File: config.mk
export PLATFORM = asap7
export DESIGN_NAME = controlador_execucao_flat
export DESIGN_NICKNAME = d
export VERILOG_FILES = /design/src/rtl/controlador_execucao_if.sv /design/src/rtl/controlador_execucao.sv /design/src/flat_wrapper.sv
export SDC_FILE = /design/constraint.sdc
export NUM_CORES = 1
export LEC_CHECK = 0
export ABC_AREA = 1
export BUFFER_PORTS_ARGS = -buffer_cell BUFx4_ASAP7_75t_R
export CAP_MARGIN = 20
export CORE_AREA = 2 2 11.6 18.8
export CORNER = BC
export CTS_CLUSTER_SIZE = 10
export DETAILED_ROUTE_END_ITERATION = 8
export DIE_AREA = 0 0 13.6 20.8
export PLACE_DENSITY = 0.49
export SLEW_MARGIN = 10
export SYNTH_ARGS = -nofsm -noshare
export SYNTH_HDL_FRONTEND = slang
export SYNTH_SLANG_ARGS = --single-unit
File: constraint.sdc
# times in ps, capacitances in fF
create_clock -name Clock -period 330 [get_ports Clock]
set_clock_uncertainty 5 [all_clocks]
set_input_delay 33 -clock Clock [delete_from_list [all_inputs] [get_ports Clock]]
set_output_delay 33 -clock Clock [all_outputs]
set_load 1 [all_outputs]
File: src/rtl/controlador_execucao_if.sv
// Processor-side run handshake: Run enable out to the core, Done pulse and Tstep back.
interface controlador_execucao_if;
    logic       Run;
    logic       Done;
    logic [2:0] Tstep;

    modport master (output Run, input Done, input Tstep);
    modport slave  (input Run, output Done, output Tstep);
endinterface

File: src/rtl/controlador_execucao.sv
// Run control for the multicycle core: debounced single-step, budgeted continuous run, watchdog; outputs registered.
// No backpressure; a step press outside IDLE/STOP is dropped. `define BREAK_PC_EN adds a PC breakpoint.
module controlador_execucao #(
    parameter int DEBOUNCE_CYCLES = 16,
    parameter int TIMEOUT_CYCLES  = 8,
    parameter int CNT_W           = 16
) (
    input  logic                   Clock,
    input  logic                   Resetn,
    input  logic                   Key_step,
    input  logic                   Mode_cont,
    input  logic                   Halt_req,
    input  logic [CNT_W-1:0]       Instr_limit,
    controlador_execucao_if.master proc,
`ifdef BREAK_PC_EN
    input  logic [5:0]             Pc,
    input  logic [5:0]             Break_addr,
    input  logic                   Break_en,
`endif
    output logic                   Busy,
    output logic                   Stopped,
    output logic                   Fault,
    output logic [CNT_W-1:0]       Instr_count
);

    localparam int DB_W = $clog2(DEBOUNCE_CYCLES + 1);
    localparam int WD_W = $clog2(TIMEOUT_CYCLES + 1);

    typedef enum logic [2:0] {
        IDLE,
        ISSUE,
        WAIT_DONE,
        GAP,
        STOP,
        FAULT
    } state_t;

    state_t          state;
    state_t          next_state;

    logic            key_sync1;
    logic            key_sync2;
    logic            key_level;
    logic            step_pulse;
    logic [DB_W-1:0] db_cnt;

    logic [WD_W-1:0] wd_cnt;
    logic [WD_W-1:0] wd_inc;
    logic            wd_expired;

    logic            mode_q;
    logic            halt_pend;
    logic            halt_now;
    logic            budget_hit;
    logic            run_q;

    // The debounced level only moves after a full run of samples that disagree with it.
    always_ff @(posedge Clock or negedge Resetn) begin
        if (!Resetn) begin
            key_sync1  <= 1'b0;
            key_sync2  <= 1'b0;
            key_level  <= 1'b0;
            db_cnt     <= '0;
            step_pulse <= 1'b0;
        end else begin
            key_sync1  <= Key_step;
            key_sync2  <= key_sync1;
            step_pulse <= 1'b0;
            if (key_sync2 == key_level) begin
                db_cnt <= '0;
            end else if (db_cnt == DB_W'(DEBOUNCE_CYCLES - 1)) begin
                key_level  <= key_sync2;
                db_cnt     <= '0;
                step_pulse <= key_sync2;
            end else begin
                db_cnt <= db_cnt + DB_W'(1);
            end
        end
    end

    assign wd_inc     = wd_cnt + WD_W'(1);
    assign wd_expired = (wd_inc == WD_W'(TIMEOUT_CYCLES));
    // A halt seen any time during the instruction is honoured at its GAP.
    assign halt_now   = Halt_req | halt_pend;
    assign budget_hit = (Instr_limit != '0) && (Instr_count >= Instr_limit);

`ifdef BREAK_PC_EN
    logic brk_hit;
    assign brk_hit = Break_en && (Pc == Break_addr);
`endif

    always_ff @(posedge Clock or negedge Resetn) begin
        if (!Resetn) begin
            state <= IDLE;
        end else begin
            state <= next_state;
        end
    end

    always_comb begin
        next_state = state;
        case (state)
            IDLE: begin
                if (step_pulse || (Mode_cont && !Halt_req)) begin
                    next_state = ISSUE;
                end
            end
            ISSUE: begin
                next_state = WAIT_DONE;
            end
            WAIT_DONE: begin
                if (proc.Done) begin
                    next_state = GAP;
                end else if (wd_expired) begin
                    next_state = FAULT;
                end
            end
            GAP: begin
                // A core still mid-instruction after a Run-low cycle is broken.
                if (proc.Tstep != 3'd0) begin
                    next_state = FAULT;
                end else if (halt_now) begin
                    next_state = STOP;
`ifdef BREAK_PC_EN
                end else if (brk_hit) begin
                    next_state = STOP;
`endif
                end else if (mode_q && budget_hit) begin
                    next_state = STOP;
                end else if (mode_q) begin
                    next_state = ISSUE;
                end else begin
                    next_state = IDLE;
                end
            end
            STOP: begin
                if (step_pulse) begin
                    next_state = IDLE;
                end
            end
            FAULT: begin
                next_state = FAULT;
            end
            default: begin
                next_state = IDLE;
            end
        endcase
    end

    // Status flops are loaded from next_state so they line up with the state register.
    always_ff @(posedge Clock or negedge Resetn) begin
        if (!Resetn) begin
            run_q       <= 1'b0;
            Busy        <= 1'b0;
            Stopped     <= 1'b0;
            Fault       <= 1'b0;
            Instr_count <= '0;
            wd_cnt      <= '0;
            mode_q      <= 1'b0;
            halt_pend   <= 1'b0;
        end else begin
            run_q   <= (next_state == ISSUE) || (next_state == WAIT_DONE);
            Busy    <= (next_state == ISSUE) || (next_state == WAIT_DONE);
            Stopped <= (next_state == STOP);
            Fault   <= (next_state == FAULT);

            if (state == IDLE && next_state == ISSUE) begin
                mode_q <= Mode_cont;
            end

            if (state == ISSUE) begin
                wd_cnt <= '0;
            end else if (state == WAIT_DONE) begin
                wd_cnt <= wd_inc;
            end

            if (state == WAIT_DONE && proc.Done && (Instr_count != '1)) begin
                Instr_count <= Instr_count + CNT_W'(1);
            end

            if (next_state == ISSUE || next_state == WAIT_DONE || next_state == GAP) begin
                halt_pend <= halt_pend | Halt_req;
            end else begin
                halt_pend <= 1'b0;
            end
        end
    end

    assign proc.Run = run_q;

endmodule

File: src/flat_wrapper.sv
// flat-port wrapper written by rule: the top's interface ports become plain ports
module controlador_execucao_flat 
#(
    parameter int DEBOUNCE_CYCLES = 16,
    parameter int TIMEOUT_CYCLES  = 8,
    parameter int CNT_W           = 16
)
  (Clock, Resetn, Key_step, Mode_cont, Halt_req, Instr_limit, Busy, Stopped, Fault, Instr_count, proc_Run, proc_Done, proc_Tstep);
  controlador_execucao_if proc_i ();
  input  logic Clock;
  input  logic Resetn;
  input  logic Key_step;
  input  logic Mode_cont;
  input  logic Halt_req;
  input  logic [CNT_W-1:0] Instr_limit;
  output logic Busy;
  output logic Stopped;
  output logic Fault;
  output logic [CNT_W-1:0] Instr_count;
  output wire logic [$bits(proc_i.Run)-1:0] proc_Run;
  input wire logic [$bits(proc_i.Done)-1:0] proc_Done;
  input wire logic [$bits(proc_i.Tstep)-1:0] proc_Tstep;
  assign proc_Run = proc_i.Run;
  assign proc_i.Done = proc_Done;
  assign proc_i.Tstep = proc_Tstep;
  controlador_execucao #(.DEBOUNCE_CYCLES(DEBOUNCE_CYCLES), .TIMEOUT_CYCLES(TIMEOUT_CYCLES), .CNT_W(CNT_W)) u_core (.Clock(Clock), .Resetn(Resetn), .Key_step(Key_step), .Mode_cont(Mode_cont), .Halt_req(Halt_req), .Instr_limit(Instr_limit), .proc(proc_i), .Busy(Busy), .Stopped(Stopped), .Fault(Fault), .Instr_count(Instr_count));
endmodule
==> flow_summary.yaml, run 1 <==
worst_setup_path:
  critPathLaunchType: "flip-flop"
  cp_slowest_cell: "DFFASRHQNx1"
  critPathCaptureType: "flip-flop"
  critical_path_arrival_ps: 309
  crit_chain: "NOR2x2 -> NAND2x2 -> NOR2x2 -> AND4x2 -> NAND3x2 -> NOR2x2 -> NAND3x2 -> NOR2x2 -> AOI21x1 -> NAND2x1 -> NAND2x2"
  cp_max_fo: 12
  critPathRequiredTime_ps: 354
  path_buf_inv: 0
  worstSetupPathType: "reg2reg"
  slowest_delay_ps: 60
  cpLargestDelayFamily: "simple AND/OR/NAND/NOR gates"
  cpMostUsedCell: "NOR2x2"
power_and_ir_drop:
  power.switching_uw: 226
  combPwrFrac_pct: 44.0
  vdd_drop_max_mv: 3.18
  intPower_uw: 369
  p_leak_uw: 0.0262
  switching_share_pct: 38.0
  p_seq_share_pct: 32.6
  p_per_area_nw_per_um2: 12100
  clkPwrFrac_pct: 23.4
sta:
  hold_viol: 0
  slew_viol_final: 0
  finalSetupViolCount: 0
  tightestPinTransition_ps: 106
  final.setup.worst_slack_ps: 45.2
  tns_ps: 0
  relSlewSlack_pct: 67.0
  fin_crit_sh_pct: 86.3
  period_needed_ps: 285
  max_freq_ghz: 3.51
  rsz0062_at_grt: "false"
layout:
  area.sequential_um2: 14.0
  layout-drive-gt1-share_pct: 36.8
  multi_input_area_um2: 21.9
  post-route-cell-area_um2: 49.3
  fin_nets: 399
  area_delta_synth_final_pct: 27.0
  fill_cells: 781
  diodes: 0
floorplan:
  die_w_um: 13.6
  core_um2: 157
  num_io_pins: 45
  start_util_pct: 24.8
  rows: 61
  die_h_um: 20.8
  die_area_um2: 283
clocking:
  cts.sinks: 37
  cts_max_level: 2
  cts_made_buffers: 5
  path_clk_slew_ps: 17
  cts_setup_buffers: 0
  clk_latency_ps: 42
  cts_buffer_depth: 2
  cts_resized: 0
  cts_tree: "built"
  root_buffer: "BUFx4"
logic_synthesis:
  synthCells: 287
  synth_seq_cells: 37
  ys_warn_count: 1
  synth_ff_type: "DFFASRHQNx1"
  synthArstFlopShare_pct: 100
  ys_seq_area_share_pct: 36.1
  syn-cell-area_um2: 38.8
  yosysUniqueCellTypes: 35
  synth_area_per_cell_um2: 0.135
grt:
  grt_pass1_vias: 2520
  grt_pass1_wl_mm: 1.24
  grt.overflow.total: 0
  grt_max_degree: 38
  track_usage_pct: 3.49
worst_hold_path:
  hold_class: "in2reg"
detailed_routing:
  post_drt_wl_per_cell_um: 1.58
  ant_nets: 0
  vias_per_cell: 4.92
  vias: 2445
  drtIter0Drc: 32
  routed_wl_um: 787
  drc_errors: 0
  dr.pass1.iters: 2
placement:
  place_ws_ps: 43.5
  dpl_cell_area_um2: 48.0
  port_buffers: 44
  routabilityCongestion: 0.526
  dp_hpwl_um: 670
run_status:
  status: "completed"
run:
  maxCapViolations: 0
## power by group through the flow
stage / combinational [uW] / sequential, uW / clock (uW)
after floorplan: 208 / 195 / 0
after global placement: 264 / 198 / 0
after detailed placement: 265 / 198 / 0
after CTS: 267 / 195 / 143
after global routing: 276 / 196 / 149
final: 262 / 194 / 139
## registers in the layout (all words and copies together) (netlist names)
| register | flops |
|---|---|
| u_core.Stopped | 1 |
| u_core.key_sync2 | 1 |
| u_core.wd_cnt | 4 |
| u_core.Instr_count | 16 |
| u_core.mode_q | 1 |
| u_core.state | 3 |
| u_core.db_cnt | 5 |
| u_core.key_level | 1 |
| u_core.Busy | 1 |
| u_core.Fault | 1 |
| u_core.step_pulse | 1 |
| u_core.key_sync1 | 1 |
| u_core.halt_pend | 1 |
## final timing paths
check / start / end / slack (ps) / cells past startpoint
max: u_core.Instr_count[0] / u_core.Instr_count[7] / 45 / 11
min: Halt_req / u_core.halt_pend / 8 / 3
max reg2reg: u_core.Instr_count[0] / u_core.Instr_count[7] / 45 / 11
min reg2reg: u_core.key_sync1 / u_core.key_sync2 / 27 / 1
max in group asynchronous: Resetn / u_core.Instr_count[5] / 293 / 2
min in group asynchronous: Resetn / u_core.wd_cnt[1] / 8 / 2
## synthesized netlist by cell type (all sizes together), types with 2 or more instances
master     instances  area, um^2
DFFASRHQN         37        14.0
XNOR2             11        1.76
OR4                5       0.510
AND2              13        1.20
BUF                4       0.510
OAI21              6       0.700
OR2                5       0.437
AO21              10       0.889
AOI21             13        1.52
NAND2             47        4.93
AND3               9       0.787
INV               49        2.35
AND4               2       0.219
XOR2              11        1.76
NOR2              41        3.82
NAND3              7        1.39
OA21               8       0.816
## kinds of logic after synthesis
| group | Yosys count | synth area share, % |
|---|---|---|
| AOI/OAI and AO/OA | 41 | 11.5 |
| xor gates and xnor gates | 22 | 9.08 |
| adders and majority gates | 1 | 0.338 |
| buffers and inverters | 53 | 7.36 |
| DFF | 37 | 36.1 |
| other | 1 | 0.113 |
| and+or+nand+nor | 132 | 35.5 |
## cell type report
type | count | share of cell area, %
Clock buffer | 8 | 2.13
Tap cell | 122 | 7.21
Sequential cell | 37 | 28.4
Inverter | 49 | 4.76
Tie cell | 37 | 3.28
Timing Repair Buffer | 48 | 9.73
Multi-Input combinational cell | 196 | 44.4
## cells in the final DEF, fill, tap and decap left out, types with 2 or more instances in the layout
cell         netlist  routed
AND2x2            12      12
AND3x1             9       9
AO21x1             9       9
AOI21x1           13      13
BUFx12             0       2
BUFx2              1       4
BUFx4              0      49
DFFASRHQNx1       37      37
INVx1             41      41
INVx2              7       7
NAND2x1           33      33
NAND2x2           14      14
NAND3x1            5       5
NAND3x2            2       2
NOR2x1            37      37
NOR2x2             4       4
OA21x2             8       8
OAI21x1            6       6
OR2x2              5       5
OR4x1              5       5
TIEHIx1            1      37
XNOR2x2           11      11
XOR2x2            11      11
## per-stage QoR
step / instances / hold WS [ps] / total power (uW) / utilization (%)
after detailed placement: 486 / 27.0 / 463 / 30.7
after CTS: 497 / 6.36 / 605 / 31.5
after global placement: 486 / 26.6 / 462 / 30.7
after global routing: 497 / 5.36 / 621 / 31.5
after floorplan: 323 / 11.1 / 403 / -
final: 497 / 7.86 / 595 / 31.5
## worst min-delay path, delay by kind of cell
kind	cells	cell delay (ps)
buffers and inverters	1	18
and+or+nand+nor	2	16
## timing repair
action,4_1_cts,5_1_grt
endpoints found under the hold margin,29,0
setup endpoints to repair,0,0
hold buffers,3,0
## metal layers
metal  wire length, um  up-vias  GRT usage (%)
M4                  46       31           1.32
M1                   -     1022              -
M5                  34        0           1.24
M3                 460       84           8.41
M7                   0        -              0
M6                   0        0              0
M2                 246     1308           5.72
(Power assumes the default switching activity.)
==> run 2: changes to the inputs <==
--- a/config.mk
+++ b/config.mk
@@ -8,11 +8,11 @@
 export ABC_AREA = 1
 export BUFFER_PORTS_ARGS = -buffer_cell BUFx4_ASAP7_75t_R
 export CAP_MARGIN = 20
-export CORE_AREA = 2 2 11.6 18.8
+export CORE_AREA = 1 1 10.6 17.8
 export CORNER = BC
 export CTS_CLUSTER_SIZE = 10
 export DETAILED_ROUTE_END_ITERATION = 8
-export DIE_AREA = 0 0 13.6 20.8
+export DIE_AREA = 0 0 11.6 18.8
 export PLACE_DENSITY = 0.49
 export SLEW_MARGIN = 10
 export SYNTH_ARGS = -nofsm -noshare
==> run 2 against run 1 <==
Net effect:
- via count rose by 2.8%
- routed wire length fell by 5.5%
- combinational power barely moved
- register-to-register slack got worse by 2 ps
- clock power fell by 19%
- sequential share of layout area rose by 0.13 points
- cell count did not move
- count of clock-buffer cells in the layout fell by 1
- sequential power barely moved
==> flow_summary.yaml, run 2 (synthesis results as in run 1) <==
power_and_ir_drop:
  vdd_drop_max_mv: 2.96
  p_leak_uw: 0.0259
  p_per_area_nw_per_um2: 11600
sta:
  rsz0062_at_grt: "false"
  slew_viol_final: 0
  relSlewSlack_pct: 65.9
  period_needed_ps: 287
  final.setup.worst_slack_ps: 42.9
  finalSetupViolCount: 0
  tns_ps: 0
  hold_viol: 0
  hold-worst-slack_ps: 6.59
  fin_crit_sh_pct: 87.0
  max_freq_ghz: 3.48
  tightestPinTransition_ps: 109
placement:
  place_ws_ps: 43.9
  routabilityCongestion: 0.506
  port_buffers: 44
  dpl_cell_area_um2: 48.0
  dp_hpwl_um: 619
layout:
  post-route-cell-area_um2: 49.1
  multi_input_area_um2: 21.9
  final_cell_mix: "49 x BUFx4, 41 x INVx1, 37 x NOR2x1, 37 x DFFASRHQNx1, 37 x TIEHIx1"
  fin_nets: 399
  layout-drive-gt1-share_pct: 36.8
  largest_reg_flops: 16
  final_common_cell: "BUFx4"
  top_regs: "u_core.Instr_count (16), u_core.db_cnt (5), u_core.wd_cnt (4)"
  largest_register: "u_core.Instr_count"
  area.sequential_um2: 14.0
  diodes: 0
  fill_cells: 772
  finish.utilization_pct: 31.2
  area_delta_synth_final_pct: 26.4
detailed_routing:
  post_drt_wl_per_cell_um: 1.50
  routed_wl_um: 744
  top_layer: "M5"
  drtIter0Drc: 25
  m2Wirelength_um: 242
  dr.pass1.iters: 2
  ant_nets: 0
  vias: 2514
  drc_errors: 0
  vias_per_cell: 5.06
  wl_m4_um: 37
  route.m3.wl_um: 425
worst_setup_path:
  cp_max_fo: 12
  critical_path_arrival_ps: 312
  critPathLaunchType: "flip-flop"
  critPathRequiredTime_ps: 355
  critPathCaptureType: "flip-flop"
  worstSetupPathType: "reg2reg"
worst_hold_path:
  hold_class: "in2reg"
floorplan:
  die_area_um2: 218
  num_io_pins: 45
  rows: 61
  die_w_um: 11.6
  die_h_um: 18.8
  core_um2: 157
  start_util_pct: 24.7
clocking:
  clk_latency_ps: 42
  root_buffer: "BUFx4"
  path_clk_slew_ps: 17
  cts_max_level: 2
  cts_tree: "built"
  cts.sinks: 37
  cts_buffer_depth: 2
  cts_setup_buffers: 0
  cts_made_buffers: 5
grt:
  grt_pass1_vias: 2566
  grt_pass1_wl_mm: 1.21
  grt_max_degree: 38
  grt.overflow.total: 0
  track_usage_pct: 4.45
run:
  maxCapViolations: 0
run_status:
  status: "completed"
-- run 2: changes by cell type in the layout (fill, tap and decap cells not counted), sizes merged --
cell / change
BUF: -1
INV: +1
-- run 2: metal layers --
metal / track usage [%] / vias up
M3: 10.5 / 82
M6: 0 / 0
M1: - / 1022
M4: 1.26 / 32
M5: 1.98 / 0
M7: 0 / -
M2: 7.81 / 1378
-- run 2: final timing paths --
kind                                  startpoint                     to  slack, ps  cells after the start
setup / recovery           u_core.Instr_count[0]  u_core.Instr_count[1]         43                     11
hold / removal                          Halt_req       u_core.halt_pend          7                      3
setup reg to reg           u_core.Instr_count[0]  u_core.Instr_count[1]         43                     11
hold reg to reg                 u_core.key_sync1       u_core.key_sync2         26                      1
max in group asynchronous                 Resetn       u_core.db_cnt[0]        294                      2
min in group asynchronous                 Resetn       u_core.wd_cnt[0]          8                      2
-- run 2: layout make-up --
cell class                      count  area share (%)
Clock buffer                        7            1.54
Sequential cell                    37            28.6
Inverter                           49            4.78
Tie cell                           37            3.30
Timing Repair Buffer               48            9.77
Tap cell                          122            7.25
Clock inverter                      1           0.149
Multi-Input combinational cell    196            44.6
-- run 2: per-stage QoR --
stage / cells / power (uW)
after floorplan: 323 / 403
after global placement: 486 / 462
after detailed placement: 486 / 464
after CTS: 497 / 579
after global routing: 497 / 596
final: 497 / 571
-- run 2: where the power goes --
part / internal (uW) / leakage (uW) / total, uW / switching (uW)
logic: 126 / 0.0214 / 263 / 137
clock network: 55.3 / 0.000625 / 113 / 58.1
registers: 163 / 0.00393 / 194 / 31.8
total: 344 / 0.0259 / 571 / 227
-- run 2: worst max-delay path, stage by stage, from the launching register on --
cell and delay [ps]:
DFFASRHQNx1 60, NOR2x2 16, NAND2x2 14, NOR2x2 11
AND4x2 20, NAND3x2 17, NOR2x2 15, NAND3x2 20
NOR2x2 11, AOI21x1 49, NAND2x1 20, NAND2x2 10
-- run 2: what timing repair did --
action | 4_1_cts | 5_1_grt
gates resized for setup | 0 | 0
setup endpoints to repair | 0 | 0
endpoints found under the hold margin | 24 | 0
hold buffers | 3 | 0
